### src/rtl/snake_pkg.sv
`default_nettype none
// ============================================================================
// Module  : snake_pkg
// Brief   : Shared types and constants for the snake renderer.
//           Includes the pixel codes, the render/paint state encodings,
//           and the segment extraction helper.
// Revision: 1.0 - initial release
// ============================================================================
package snake_pkg;

  localparam int GRID_CELLS  = 256;
  localparam int SEG_ADDR_W  = 8;
  localparam int SEG_SLOTS   = 16;
  localparam int SEG_IDX_W   = 4;
  localparam int SEG_FLAT_W  = SEG_SLOTS * SEG_ADDR_W;

  localparam logic [1:0] PIX_EMPTY = 2'b00;
  localparam logic [1:0] PIX_BODY  = 2'b01;
  localparam logic [1:0] PIX_HEAD  = 2'b10;
  localparam logic [1:0] PIX_FOOD  = 2'b11;

  typedef enum logic [1:0] {
    ST_IDLE  = 2'd0,
    ST_PAINT = 2'd1,
    ST_SCAN  = 2'd2,
    ST_DONE  = 2'd3
  } render_state_t;

  // Sub-steps of PAINT: body segments (tail first), then food, then head last
  // so that later writes give the priority head > food > body.
  typedef enum logic [1:0] {
    PH_BODY = 2'd0,
    PH_FOOD = 2'd1,
    PH_HEAD = 2'd2
  } paint_phase_t;

  // Segment k is packed MSB-first: segment 0 (head) sits in the top byte.
  function automatic logic [SEG_ADDR_W-1:0] seg(
    input logic [SEG_FLAT_W-1:0] flat,
    input logic [SEG_IDX_W-1:0]  k
  );
    return flat[SEG_FLAT_W - 1 - SEG_ADDR_W * int'(k) -: SEG_ADDR_W];
  endfunction

endpackage
`default_nettype wire

### src/rtl/snake_fb.sv
`default_nettype none
// ============================================================================
// Module  : snake_fb
// Brief   : Two-bit-per-cell framebuffer with synchronous clear-all, one
//           write port and one registered read port.  A read of the cell
//           being written in the same cycle returns the new data.
// Revision: 1.0 - initial release
// ============================================================================
module snake_fb
  import snake_pkg::*;
#(
  parameter int ADDR_W = 8
) (
  input  logic              Clk,
  input  logic              i_clear,
  input  logic              i_we,
  input  logic [ADDR_W-1:0] i_wr_addr,
  input  logic [1:0]        i_wr_data,
  input  logic [ADDR_W-1:0] i_rd_addr,
  output logic [1:0]        o_rd_data
);

  localparam int c_CELLS = 2 ** ADDR_W;

  logic [1:0] r_mem [c_CELLS];
  logic [1:0] r_rd_data;

  // Cell storage: clear-all has priority over the single write port.
  always_ff @(posedge Clk) begin
    if (i_clear) begin
      for (int i = 0; i < c_CELLS; i++) begin
        r_mem[i] <= PIX_EMPTY;
      end
    end else if (i_we) begin
      r_mem[i_wr_addr] <= i_wr_data;
    end
  end

  // Registered read with write-through so the last paint write is visible
  // to the first scan pixel without an extra cycle.
  always_ff @(posedge Clk) begin
    if (i_clear) begin
      r_rd_data <= PIX_EMPTY;
    end else if (i_we && (i_wr_addr == i_rd_addr)) begin
      r_rd_data <= i_wr_data;
    end else begin
      r_rd_data <= r_mem[i_rd_addr];
    end
  end

  assign o_rd_data = r_rd_data;

endmodule
`default_nettype wire

### src/rtl/snake_render.sv
`default_nettype none
// ============================================================================
// Module  : snake_render
// Brief   : Snapshots the snake game state on request, paints a framebuffer
//           and streams every cell in raster order over valid/ready.
// Revision: 1.0 - initial release
// ============================================================================
module snake_render
  import snake_pkg::*;
#(
  parameter int GRID_BITS = 4,
  parameter int MAX_SEG   = 16
) (
  input  logic                         Clk,
  input  logic                         Reset,
  input  logic                         Frame_Start,
  input  logic [2*GRID_BITS-1:0]       Food,
  input  logic [$clog2(MAX_SEG)-1:0]   Length,
  input  logic [MAX_SEG*2*GRID_BITS-1:0] Locations_Flat,
  output logic                         Pix_Valid,
  input  logic                         Pix_Ready,
  output logic [2*GRID_BITS-1:0]       Pix_Addr,
  output logic [1:0]                   Pix_Data,
  output logic                         Busy,
  output logic                         Frame_Done
);

  localparam int c_AW = 2 * GRID_BITS;
  localparam int c_LW = $clog2(MAX_SEG);

  render_state_t            r_state, w_state_nxt;
  paint_phase_t             r_phase, w_phase_nxt;
  logic [c_LW-1:0]          r_paint_idx, w_paint_nxt;
  logic                     r_valid, w_valid_nxt;
  logic [c_AW-1:0]          r_addr, w_addr_nxt;
  logic [c_AW-1:0]          r_food;
  logic [MAX_SEG*c_AW-1:0]  r_locs;

  logic                     w_load;
  logic                     w_clear;
  logic                     w_we;
  logic [c_AW-1:0]          w_wr_addr;
  logic [1:0]               w_wr_data;
  logic [c_AW-1:0]          w_rd_addr;
  logic [1:0]               w_rd_data;
  logic                     w_handshake;

  assign w_handshake = r_valid & Pix_Ready;

  // Next-state, paint sequencing and scan counter control.
  always_comb begin
    w_state_nxt = r_state;
    w_phase_nxt = r_phase;
    w_paint_nxt = r_paint_idx;
    w_valid_nxt = r_valid;
    w_addr_nxt  = r_addr;
    w_load      = 1'b0;
    w_clear     = 1'b0;
    w_we        = 1'b0;
    w_wr_addr   = '0;
    w_wr_data   = PIX_EMPTY;
    case (r_state)
      ST_IDLE: begin
        w_valid_nxt = 1'b0;
        w_addr_nxt  = '0;
        if (Frame_Start) begin
          w_load      = 1'b1;
          w_clear     = 1'b1;
          w_paint_nxt = Length;
          w_phase_nxt = (Length == '0) ? PH_FOOD : PH_BODY;
          w_state_nxt = ST_PAINT;
        end
      end
      ST_PAINT: begin
        w_we = 1'b1;
        case (r_phase)
          PH_BODY: begin
            w_wr_addr = seg(r_locs, r_paint_idx);
            w_wr_data = PIX_BODY;
            if (r_paint_idx == c_LW'(1)) begin
              w_phase_nxt = PH_FOOD;
            end else begin
              w_paint_nxt = r_paint_idx - 1'b1;
            end
          end
          PH_FOOD: begin
            w_wr_addr   = r_food;
            w_wr_data   = PIX_FOOD;
            w_phase_nxt = PH_HEAD;
          end
          default: begin
            w_wr_addr   = seg(r_locs, '0);
            w_wr_data   = PIX_HEAD;
            w_state_nxt = ST_SCAN;
            w_valid_nxt = 1'b1;
            w_addr_nxt  = '0;
          end
        endcase
      end
      ST_SCAN: begin
        if (w_handshake) begin
          if (&r_addr) begin
            w_state_nxt = ST_DONE;
            w_valid_nxt = 1'b0;
            w_addr_nxt  = '0;
          end else begin
            w_addr_nxt = r_addr + 1'b1;
          end
        end
      end
      ST_DONE: begin
        w_state_nxt = ST_IDLE;
      end
      default: begin
        w_state_nxt = ST_IDLE;
        w_valid_nxt = 1'b0;
        w_addr_nxt  = '0;
      end
    endcase
  end

  // State register.
  always_ff @(posedge Clk) begin
    if (!Reset) begin
      r_state <= ST_IDLE;
    end else begin
      r_state <= w_state_nxt;
    end
  end

  // Paint index, phase and scan output registers.
  always_ff @(posedge Clk) begin
    if (!Reset) begin
      r_phase     <= PH_BODY;
      r_paint_idx <= '0;
      r_valid     <= 1'b0;
      r_addr      <= '0;
    end else begin
      r_phase     <= w_phase_nxt;
      r_paint_idx <= w_paint_nxt;
      r_valid     <= w_valid_nxt;
      r_addr      <= w_addr_nxt;
    end
  end

  // Game-state snapshot so the core may update freely mid-frame.
  always_ff @(posedge Clk) begin
    if (w_load) begin
      r_food <= Food;
      r_locs <= Locations_Flat;
    end
  end

  // Read one cell ahead on acceptance so Pix_Data tracks Pix_Addr with no bubble.
  assign w_rd_addr = (r_state == ST_SCAN && w_handshake) ? r_addr + 1'b1 : r_addr;

  snake_fb #(
    .ADDR_W (c_AW)
  ) u_fb (
    .Clk       (Clk),
    .i_clear   (w_clear & Reset),
    .i_we      (w_we & Reset),
    .i_wr_addr (w_wr_addr),
    .i_wr_data (w_wr_data),
    .i_rd_addr (w_rd_addr),
    .o_rd_data (w_rd_data)
  );

  assign Pix_Valid  = r_valid;
  assign Pix_Addr   = r_addr;
  assign Pix_Data   = r_valid ? w_rd_data : PIX_EMPTY;
  assign Busy       = (r_state != ST_IDLE);
  assign Frame_Done = (r_state == ST_DONE);

endmodule
`default_nettype wire
### config.mk
export PLATFORM = asap7
export DESIGN_NAME = snake_render
export DESIGN_NICKNAME = d
export VERILOG_FILES = /design/src/rtl/snake_pkg.sv /design/src/rtl/snake_fb.sv /design/src/rtl/snake_render.sv
export SDC_FILE = /design/constraint.sdc
export NUM_CORES = 1
export LEC_CHECK = 0
export ABC_AREA = 0
export BUFFER_PORTS_ARGS = -buffer_cell BUFx4_ASAP7_75t_R
export CAP_MARGIN = 0
export CORE_MARGIN = 1.5
export CORE_UTILIZATION = 35
export CORNER = TC
export CTS_BUF_LIST = BUFx8_ASAP7_75t_R
export DETAILED_ROUTE_END_ITERATION = 10
export PLACE_DENSITY = 0.59
export SYNTH_ARGS = -nofsm -noshare
export SYNTH_HDL_FRONTEND = slang
export SYNTH_HIERARCHICAL = 1
export SYNTH_MINIMUM_KEEP_SIZE = 0
export SYNTH_SLANG_ARGS = --single-unit
### constraint.sdc
# times in ps, capacitances in fF
create_clock -name Clk -period 489 [get_ports Clk]
set_clock_uncertainty 5 [all_clocks]
set_input_delay 97.8 -clock Clk [delete_from_list [all_inputs] [get_ports Clk]]
set_output_delay 97.8 -clock Clk [all_outputs]
set_load 2 [all_outputs]
==> impl_metrics.toml, run 1 <==
[synth]
ys.warnings.count = 33
async_reset_ff_frac = 0
syn_nets = 4112
yosys-top-cells-area = "DFFHQNx1, OA21x2, OAI21x1, NAND2x1, AO21x1"
avgSynthCellArea_sq_um = 0.1272
synth_cell_types = 36
synthAdderAreaFrac = 0
synth_compound_area_frac = 0.3613
synth_comb_area_leader = "compound AO/OA/AOI/OAI gates"
synthFlopType = "DFFHQNx1"
yosysTopAreaCell = "DFFHQNx1"
synth_common_cells = "DFFHQNx1, OA21x2, NAND2x1, AO21x1, OAI21x1"
synth_top_area_share = 0.3854
synth-seq-area-share = 0.3854
syn_inst = 3968
yosysMostFrequentCell = "DFFHQNx1"
synth_xor_area_frac = 0.001907
ys_seq_elements = 667
syn_area_sq_um = 504.6
synthSimpleGateAreaFrac = 0.1664

[setup_path]
cpMaxStageDelayCell = "BUFx10"
cpMostUsedCell = "BUFx3"
crit_family = "buffers and inverters"
max_stage_delay_ps = 66
cp_max_fo = 86
start_kind = "flip-flop"
worst-setup-path-type = "reg -> reg"
cp.required_ps = 566
worstPathArrival_ps = 590
path_buf_inv = 6
worstPathCellList = "BUFx3, BUFx3, BUFx3, AND3x1, AND2x2, BUFx6f, BUFx10, OR3x1, INVx1, AO21x1"
endpoint_kind = "flip-flop"

[sta]
fmax_ghz = 1.948
rsz0062_at_grt = "true"
finalSetupViolations = 36
min_period_ps = 513.2
slew_viol_final = 0
post-route-period-util = 1.050
setup_ws_ps = -24.22
slew_headroom = 0.05310
finalHoldViolCount = 0
tightest_slew_ps = 303.0

[route]
post_drt_wl_per_cell_um = 2.972
wl_m4_mm = 1.476
wl_m2_mm = 5.784
drc_errors = 0
vias = 38880
routed_via_density = 8.185
drtIter0Drc = 947
drt_wl_total_mm = 14.12
wl_m3_mm = 6.594
dr.pass1.iters = 4
ant_nets = 0

[run]
max_cap_violations = 0

[global_route]
grt_overflow = 0
grt_pass1_wl_mm = 20.12
grt_pass1_vias = 32690
grt_max_degree = 130
grt_usage = 0.09651

[finish]
fin_cells = 4750
drive_gt1_frac = 0.4231
layout.nets = 4480
area_delta_synth_final_pct = 16.46
utilization = 0.4101
antenna_cells = 0
fill_cells = 6895

[die]
rows = 140
coreArea_sq_um = 1433
dieWidth_um = 40.97
fp.dieH_um = 40.97
initial_core_util = 0.3522
die_area_sq_um = 1679
ioPinCount = 157

[placement]
io_buffers = 156
dpl.hpwl_mm = 9.672
preCtsSetupSlack_ps = -68.28
place_inst = 4528
gp_congestion = 0.5839

[outcome]
outcome = "finished with violations"
violations = "setup timing"

[clock_network]
clock_path_buffers = 3
clock-root-buffer = "BUFx8"
path_clk_slew_ps = 16
cts-buffers-inserted = 86
htree_num_levels = 3
cts.sinks = 667
cts_hold_buf = 0
clk-insertion-delay-late_ps = 98
cts_tree = "built"

[power]
leakage_nw = 684.4
ir_drop_mv = 2.405
power.density_nw_per_um2 = 6403

[min_path]
min_path_type = "in -> reg"
## per-layer routing
metal,vias to the layer above,track usage,part of all wire
M5,4,0.01635,0.018
M4,215,0.02597,0.10
M6,0,0,0.00057
M3,2222,0.1843,0.47
M7,-,0,0
M1,14560,-,-
M2,21880,0.2449,0.41
## path summary, 6_finish.rpt
| kind | cells past startpoint | endpoint | from | slack [ps] |
|---|---|---|---|---|
| setup / recovery | 10 | u_fb/r_mem[216][0] | r_state[1] | -24 |
| hold / removal | 2 | r_locs[118] | Locations_Flat[118] | 22 |
| setup reg to reg | 10 | u_fb/r_mem[216][0] | r_state[1] | -24 |
| hold reg to reg | 2 | r_locs[4] | r_locs[4] | 60 |
## cell type report
cell class	instances	area, sq um	share of cell area
Clock buffer	107	18.72	0.03186
Timing Repair Buffer	648	72.55	0.1235
Sequential cell	667	194.5	0.3310
Multi-Input combinational cell	2628	275.3	0.4685
Inverter	305	13.60	0.02315
Tap cell	351	10.24	0.01742
Clock inverter	44	2.697	0.004590
## per-stage QoR
stage,hold WS [ps],total power [W],TNS [ps],cell area (sq um)
after CTS,8.136,0.003725,-14.00,569.7
after detailed placement,59.68,0.002373,-406.6,547.1
final,22.39,0.003763,-211.0,587.7
after global routing,9.516,0.003857,-646.9,587.7
after global placement,59.61,0.002372,-321.9,547.1
after floorplan,58.34,0.002231,-0.4472,506.0
## cells in the final DEF, fill, tap and decap left out, types with 13 or more instances in the layout
master,instances
OA221x2,14
AND2x2,134
INVx1,321
AND3x1,31
BUFx6f,128
BUFx3,323
NAND2x1,312
AO221x1,31
AOI211x1,37
DFFHQNx1,664
INVx2,15
OA211x2,175
OAI21x1,356
BUFx12f,26
NOR2x1,156
OA21x2,513
OR3x1,86
BUFx8,107
BUFx4,156
AO32x1,138
AO21x1,357
OA33x2,13
NAND2x2,97
OR4x1,17
OR2x2,57
AND3x2,27
## power by group
part / leakage, nW / switching, W / internal, W
Clock: 27.6 / 0.000627 / 0.000759
Sequential: 148 / 0.0000426 / 0.00172
Combinational: 509 / 0.000330 / 0.000286
## registers in the layout, summed over array words and instances (netlist names), 2 cells and up
register        flops
r_food              8
u_fb/o_rd_data      2
r_state             2
r_paint_idx         4
Pix_Addr            8
u_fb/r_mem        512
r_locs            128
r_phase             2
## logic make-up (layout without fill, tap and decap cells)
family | after synthesis | after routing
buffers and inverters | 673 | 1104
DFF | 667 | 667
AOI/OAI and AO/OA | 1668 | 1668
xor gates and xnor gates | 6 | 6
and+or+nand+nor | 954 | 954
## worst register-to-register path, delay by kind of cell (launching register included)
family / cells / stage delay (ps)
buf+inv: 6 / 218
simple gates: 3 / 206
flops: 1 / 53
compound gates: 1 / 16
## what timing repair did
action / CTS / global route
setup buffers: 3 / 59
gates resized for setup: 26 / 224
pin swaps: 4 / 31
gates cloned: 1 / 9
setup endpoints to repair: 156 / 381
Power figures use the tool's default switching activity.
==> inputs of run 2 (changes only) <==
--- a/config.mk
+++ b/config.mk
@@ -13,7 +13,7 @@
 export CORNER = TC
 export CTS_BUF_LIST = BUFx8_ASAP7_75t_R
 export DETAILED_ROUTE_END_ITERATION = 10
-export PLACE_DENSITY = 0.59
+export PLACE_DENSITY = 0.57
 export SYNTH_ARGS = -nofsm -noshare
 export SYNTH_HDL_FRONTEND = slang
 export SYNTH_HIERARCHICAL = 1
==> constraint.sdc (replaced) <==
# times in ps, capacitances in fF
create_clock -name Clk -period 530 [get_ports Clk]
set_clock_uncertainty 5 [all_clocks]
set_input_delay 106 -clock Clk [delete_from_list [all_inputs] [get_ports Clk]]
set_output_delay 106 -clock Clk [all_outputs]
set_load 2 [all_outputs]
==> run 2 against run 1 <==
Compared with the run above: the run ends with slew limit unresolved; combinational power decreased by 18%; maximum frequency decreased by 1.5%; final area decreased by 5.8%; die area unchanged; total power decreased by 10%; highest routed layer unchanged; utilization decreased by 2.4 points; worst hold slack improved by 6.6 ps; first-iteration DRC count increased by 5.8%.
==> impl_metrics.toml, run 2 (synthesis results as in run 1) <==
[route]
vias = 37380
dr.pass1.iters = 4
routed_via_density = 8.279
drc_errors = 0
ant_nets = 0
drtIter0Drc = 1002
post_drt_wl_per_cell_um = 3.037
drt_wl_total_mm = 13.71

[setup_path]
max_stage_delay_ps = 64
cp.required_ps = 616
start_kind = "flip-flop"
crit_family = "compound AO/OA/AOI/OAI gates"
cp_max_fo = 19
worst-setup-path-type = "reg -> reg"
endpoint_kind = "flip-flop"
worstPathCellList = "INVx2, AND4x1, NAND2x1, XNOR2x2, BUFx6f, INVx2, BUFx6f, OA211x2, OA21x2, OA221x2, OR5x1, OA211x2, AO22x1, OA21x2"
path_buf_inv = 4
worstPathArrival_ps = 608
cpMaxStageDelayCell = "DFFHQNx1"

[clock_network]
cts_tree = "built"
cts-buffers-inserted = 86
cts_hold_buf = 0
clock-root-buffer = "BUFx8"
path_clk_slew_ps = 15
cts.sinks = 667
clock_path_buffers = 3
htree_num_levels = 3
clk-insertion-delay-late_ps = 100

[finish]
largest_register = "u_fb/r_mem"
fill_cells = 6880
multi_input_area_sq_um = 268.7
antenna_cells = 0
final_cell_mix = "DFFHQNx1, OA21x2, NAND2x1"
drive_gt1_frac = 0.3610
layout_commonest_cell = "DFFHQNx1"
top_regs = "u_fb/r_mem x512, r_locs x128"
area_delta_synth_final_pct = 9.760
fin_area_sq_um = 553.9
largest_register_ffs = 512
seq_area_sq_um = 194.5
layout.nets = 4249

[power]
pwr-share-clk = 0.370
leakage_nw = 609.3
swShare = 0.2642
ir_drop_mv = 2.507
power.density_nw_per_um2 = 6103
netSwitchingPower_w = 0.0008929
internal_power_w = 0.002487
pwr-share-comb = 0.150
seqPwrFrac = 0.481

[die]
ioPinCount = 157
fp.dieH_um = 40.97
rows = 140
dieWidth_um = 40.97
initial_core_util = 0.3522
coreArea_sq_um = 1433
die_area_sq_um = 1679

[global_route]
grt_usage = 0.09523
grt_overflow = 0
grt_pass1_wl_mm = 19.83
grt_max_degree = 143
grt_pass1_vias = 32180

[sta]
min_period_ps = 521.3
finalHoldViolCount = 0
hold-worst-slack_ps = 28.99
post-route-period-util = 0.9835
slew_viol_final = 92
setup_ws_ps = 8.729
finalSetupViolations = 0
rsz0062_at_grt = "false"
slew_headroom = -0.1384
fmax_ghz = 1.918
tightest_slew_ps = 364.3

[outcome]
violations = "slew limit"
outcome = "finished with violations"

[placement]
preCtsSetupSlack_ps = -20.66
dpl-instance-area_sq_um = 530.7
dpl.hpwl_mm = 9.435
io_buffers = 156
gp_congestion = 0.5826

[run]
max_cap_violations = 0

[min_path]
min_path_type = "in -> reg"
-- run 2: cell types whose count changed in the layout (fill, tap and decap cells not counted), sizes merged --
cell / delta
BUF: -234
INV: -3
CKINVDC: +2
-- run 2: final timing paths --
check,to,slack [ps],depth (start not counted),startpoint
max reg2reg,u_fb/o_rd_data[1],9,14,Pix_Valid
min reg2reg,r_locs[49],60,2,r_locs[49]
max,u_fb/o_rd_data[1],9,14,Pix_Valid
min,r_locs[115],29,2,Locations_Flat[115]
-- run 2: through the flow --
step                utilization  power, W  std cells  TNS, ps
floorplan                     -  0.002058       3968        0
global placement         0.3703  0.002168       4368   -40.54
detailed placement       0.3703  0.002168       4368   -44.47
CTS                      0.3851  0.003385       4515        0
global route             0.3865  0.003467       4515        0
finish                   0.3865  0.003380       4515        0
-- run 2: area by class of cell --
cell class | instances | area share
timing repair buffer | 417 | 0.08266
sequential | 667 | 0.3512
inverter | 305 | 0.02443
clock buffer | 104 | 0.03285
multi-input combinational | 2628 | 0.4850
tap | 351 | 0.01848
clock inverter | 43 | 0.005317
-- run 2: power groups by stage --
stage	registers (W)	logic (W)	clock network [W]
6_report	0.00162	0.000506	0.00125
5_1_grt	0.00163	0.000528	0.00131
4_1_cts	0.00162	0.000499	0.00126
3_5_place_dp	0.00167	0.000498	0
3_3_place_gp	0.00167	0.000498	0
2_1_floorplan	0.00166	0.000394	0
-- run 2: worst reg2reg max path, stage by stage (launching register included) --
cell	delay [ps]
DFFHQNx1	64
INVx2	26
AND4x1	39
NAND2x1	18
XNOR2x2	39
BUFx6f	24
INVx2	14
BUFx6f	22
OA211x2	63
OA21x2	25
OA221x2	38
OR5x1	47
OA211x2	39
AO22x1	27
OA21x2	24
-- run 2: routing by layer --
| layer | global-route usage | routed length [um] | up-vias |
|---|---|---|---|
| M7 | 0 | 0 | - |
| M6 | 0 | 1 | 0 |
| M5 | 0.01525 | 225 | 6 |
| M4 | 0.02894 | 1409 | 207 |
| M3 | 0.1832 | 6352 | 2062 |
| M2 | 0.2377 | 5723 | 21020 |
| M1 | - | - | 14090 |
-- run 2: repair_timing --
action | CTS | global route
setup buffers | 0 | 0
resized for setup | 2 | 41
cloned | 0 | 0
pin swaps | 0 | 3
hold endpoints to repair | 0 | 0
endpoints found under the setup margin | 12 | 181
==> inputs of run 3 (changes only) <==
--- a/config.mk
+++ b/config.mk
@@ -6,14 +6,15 @@
 export NUM_CORES = 1
 export LEC_CHECK = 0
 export ABC_AREA = 0
-export BUFFER_PORTS_ARGS = -buffer_cell BUFx4_ASAP7_75t_R
+export ABC_CLOCK_PERIOD_IN_PS = 530
 export CAP_MARGIN = 0
 export CORE_MARGIN = 1.5
 export CORE_UTILIZATION = 35
 export CORNER = TC
 export CTS_BUF_LIST = BUFx8_ASAP7_75t_R
 export DETAILED_ROUTE_END_ITERATION = 10
-export PLACE_DENSITY = 0.57
+export DONT_BUFFER_PORTS = 1
+export PLACE_DENSITY = 0.56
 export SYNTH_ARGS = -nofsm -noshare
 export SYNTH_HDL_FRONTEND = slang
 export SYNTH_HIERARCHICAL = 1
==> run 3 against run 2 <==
Compared with the run above: the flow still finishes with violations (slew limit); global-route usage about the same; die area did not move; critical path depth stayed put; first-iteration DRC count fell by 13%; via count is 0.77% lower; register-to-register slack got worse by 3 ps; sequential share of layout area increased by 0.50 points; maximum frequency shrank 0.59%; non-clock buffer count is 73 lower; utilization shrank 0.55 points; sequential power hardly changed; largest cell class unchanged; highest routed layer is now M7.
==> impl_metrics.toml, run 3 (synthesis results as in run 1) <==
[die]
die_area_sq_um = 1679
coreArea_sq_um = 1433
fp.dieH_um = 40.97
rows = 140
initial_core_util = 0.3522
ioPinCount = 157
dieWidth_um = 40.97

[finish]
seq_area_sq_um = 194.5
fin_area_sq_um = 546.1
layout.nets = 4176
largest_register = "u_fb/r_mem"
final_cell_mix = "DFFHQNx1, OA21x2, NAND2x1"
layout_commonest_cell = "DFFHQNx1"
antenna_cells = 0
fill_cells = 6788
top_regs = "u_fb/r_mem x512, r_locs x128"
area_delta_synth_final_pct = 8.211
fin_cells = 4448
largest_register_ffs = 512
drive_gt1_frac = 0.3500
multi_input_area_sq_um = 268.3

[placement]
gp_congestion = 0.5769
dpl-instance-area_sq_um = 513.4
io_buffers = 0
place_inst = 4192
dpl.hpwl_mm = 9.150

[setup_path]
worst-r2r-setup-slack_ps = 6
r2r_end = "u_fb/r_mem[212][0]"
endpoint = "u_fb/r_mem[212][0]"
start_kind = "flip-flop"
cp.required_ps = 616
worstPathArrival_ps = 610
worstPathCellList = "BUFx10, NAND2x1, OA211x2, AO21x1, OA21x2, OR3x1, OR4x1, INVx2, BUFx3, BUFx6f, AND3x2, OR3x1, INVx1, AO21x1"
ff2ff_path_depth = 14
reg2reg_from = "r_paint_idx[0]"
cp_max_fo = 35
worstSetupStartpoint = "r_paint_idx[0]"
worst-setup-path-type = "reg -> reg"
max_stage_delay_ps = 74
cpMaxStageDelayCell = "DFFHQNx2"
endpoint_kind = "flip-flop"

[power]
pwr-share-comb = 0.146
netSwitchingPower_w = 0.0009079
pwr-share-clk = 0.381
swShare = 0.2642
leakage_nw = 598.5
seqPwrFrac = 0.472
power.density_nw_per_um2 = 6293
ir_drop_mv = 2.333
internal_power_w = 0.002528

[clock_network]
cts_tree = "built"
cts.sinks = 667
cts-buffers-inserted = 86
htree_num_levels = 3
clock_path_buffers = 3
clock-root-buffer = "BUFx8"
clk-insertion-delay-late_ps = 101
path_clk_slew_ps = 16

[outcome]
violations = "slew limit"
outcome = "finished with violations"

[sta]
slew_viol_final = 73
slew_headroom = -0.1754
post-route-period-util = 0.9894
finalHoldViolCount = 0
tightest_slew_ps = 376.1
min_period_ps = 524.4
rsz0062_at_grt = "true"
finalSetupViolations = 0
hold-worst-slack_ps = 20.16
fmax_ghz = 1.907

[route]
vias = 37090
drt_wl_total_mm = 13.83
drc_errors = 0
wl_m3_mm = 6.492
dr.pass1.iters = 4
drtIter0Drc = 868
routed_via_density = 8.339
ant_nets = 0
wl_m2_mm = 5.613
post_drt_wl_per_cell_um = 3.109
wl_m4_mm = 1.437

[min_path]
hold_depth = 2
min_path_type = "in -> reg"

[global_route]
grt_pass1_vias = 31870
grt_max_degree = 166
grt_overflow = 0
grt_usage = 0.09560
grt_pass1_wl_mm = 19.87

[run]
max_cap_violations = 0
-- run 3: cell count changes in the layout (fill, tap and decap cells not counted), moves of 4 or more --
| cell | change |
|---|---|
| BUFx4 | -155 |
| BUFx2 | +95 |
| BUFx3 | -25 |
| BUFx6f | +15 |
| BUFx8 | +8 |
| INVx1 | -8 |
| NAND2x1 | +8 |
| NAND2x2 | -8 |
| INVx3 | +5 |
| AND3x2 | -4 |
| BUFx10 | -4 |
| INVx2 | +4 |
-- run 3: timing repair --
item / in CTS / in global routing
hold endpoints to repair: 101 / 0
resized for setup: 0 / 31
endpoints found under the setup margin: 0 / 98
hold buffers: 95 / 0
setup buffers: 0 / 4
-- run 3: worst min-delay path by stage --
stage	start	to	slack, ps
6_report	Locations_Flat[71]	r_locs[71]	20
5_1_grt	Locations_Flat[71]	r_locs[71]	8
4_1_cts	Locations_Flat[64]	r_locs[64]	8
3_5_place_dp	r_locs[65]	r_locs[65]	60
3_3_place_gp	r_locs[68]	r_locs[68]	60
2_1_floorplan	r_locs[1]	r_locs[1]	58
-- run 3: per-layer routing --
metal  share of wire  track usage  vias up
M7           0.00022            0        -
M6                 0            0        2
M5             0.020      0.01757        2
M4              0.10      0.03092      221
M3              0.47       0.1864     1992
M2              0.41       0.2320    20930
M1                 -            -    13950
-- run 3: cell type report --
cell class,instances,area share
clock buffer,112,0.03589
clock inverter,41,0.005073
inverter,305,0.02475
multi-input combinational,2628,0.4913
sequential,667,0.3562
tap,351,0.01874
timing repair buffer,344,0.06803
-- run 3: worst max-delay path: cells and delay by family, from the launching register on --
kind            cells  cell delay (ps)
simple gates        5              177
compound gates      4              107
buf+inv             5              110
flops               1               74
-- run 3: power groups by stage --
| stage | logic, W | clock network (W) | registers, W |
|---|---|---|---|
| finish | 0.000503 | 0.00131 | 0.00162 |
| CTS | 0.000487 | 0.00133 | 0.00162 |
| global route | 0.000522 | 0.00138 | 0.00162 |
| global placement | 0.000472 | 0 | 0.00167 |
| detailed placement | 0.000472 | 0 | 0.00167 |
| floorplan | 0.000394 | 0 | 0.00166 |
-- run 3: per-stage QoR --
stage,setup slack (ps),power [W],util,setup TNS (ps)
after floorplan,5.245,0.002058,-,0
after global placement,-11.21,0.002143,0.3583,-14.49
after detailed placement,-12.83,0.002142,0.3583,-20.39
after CTS,2.452,0.003436,0.3788,0
after global routing,-3.185,0.003524,0.3811,-39.50
final,5.615,0.003436,0.3811,0
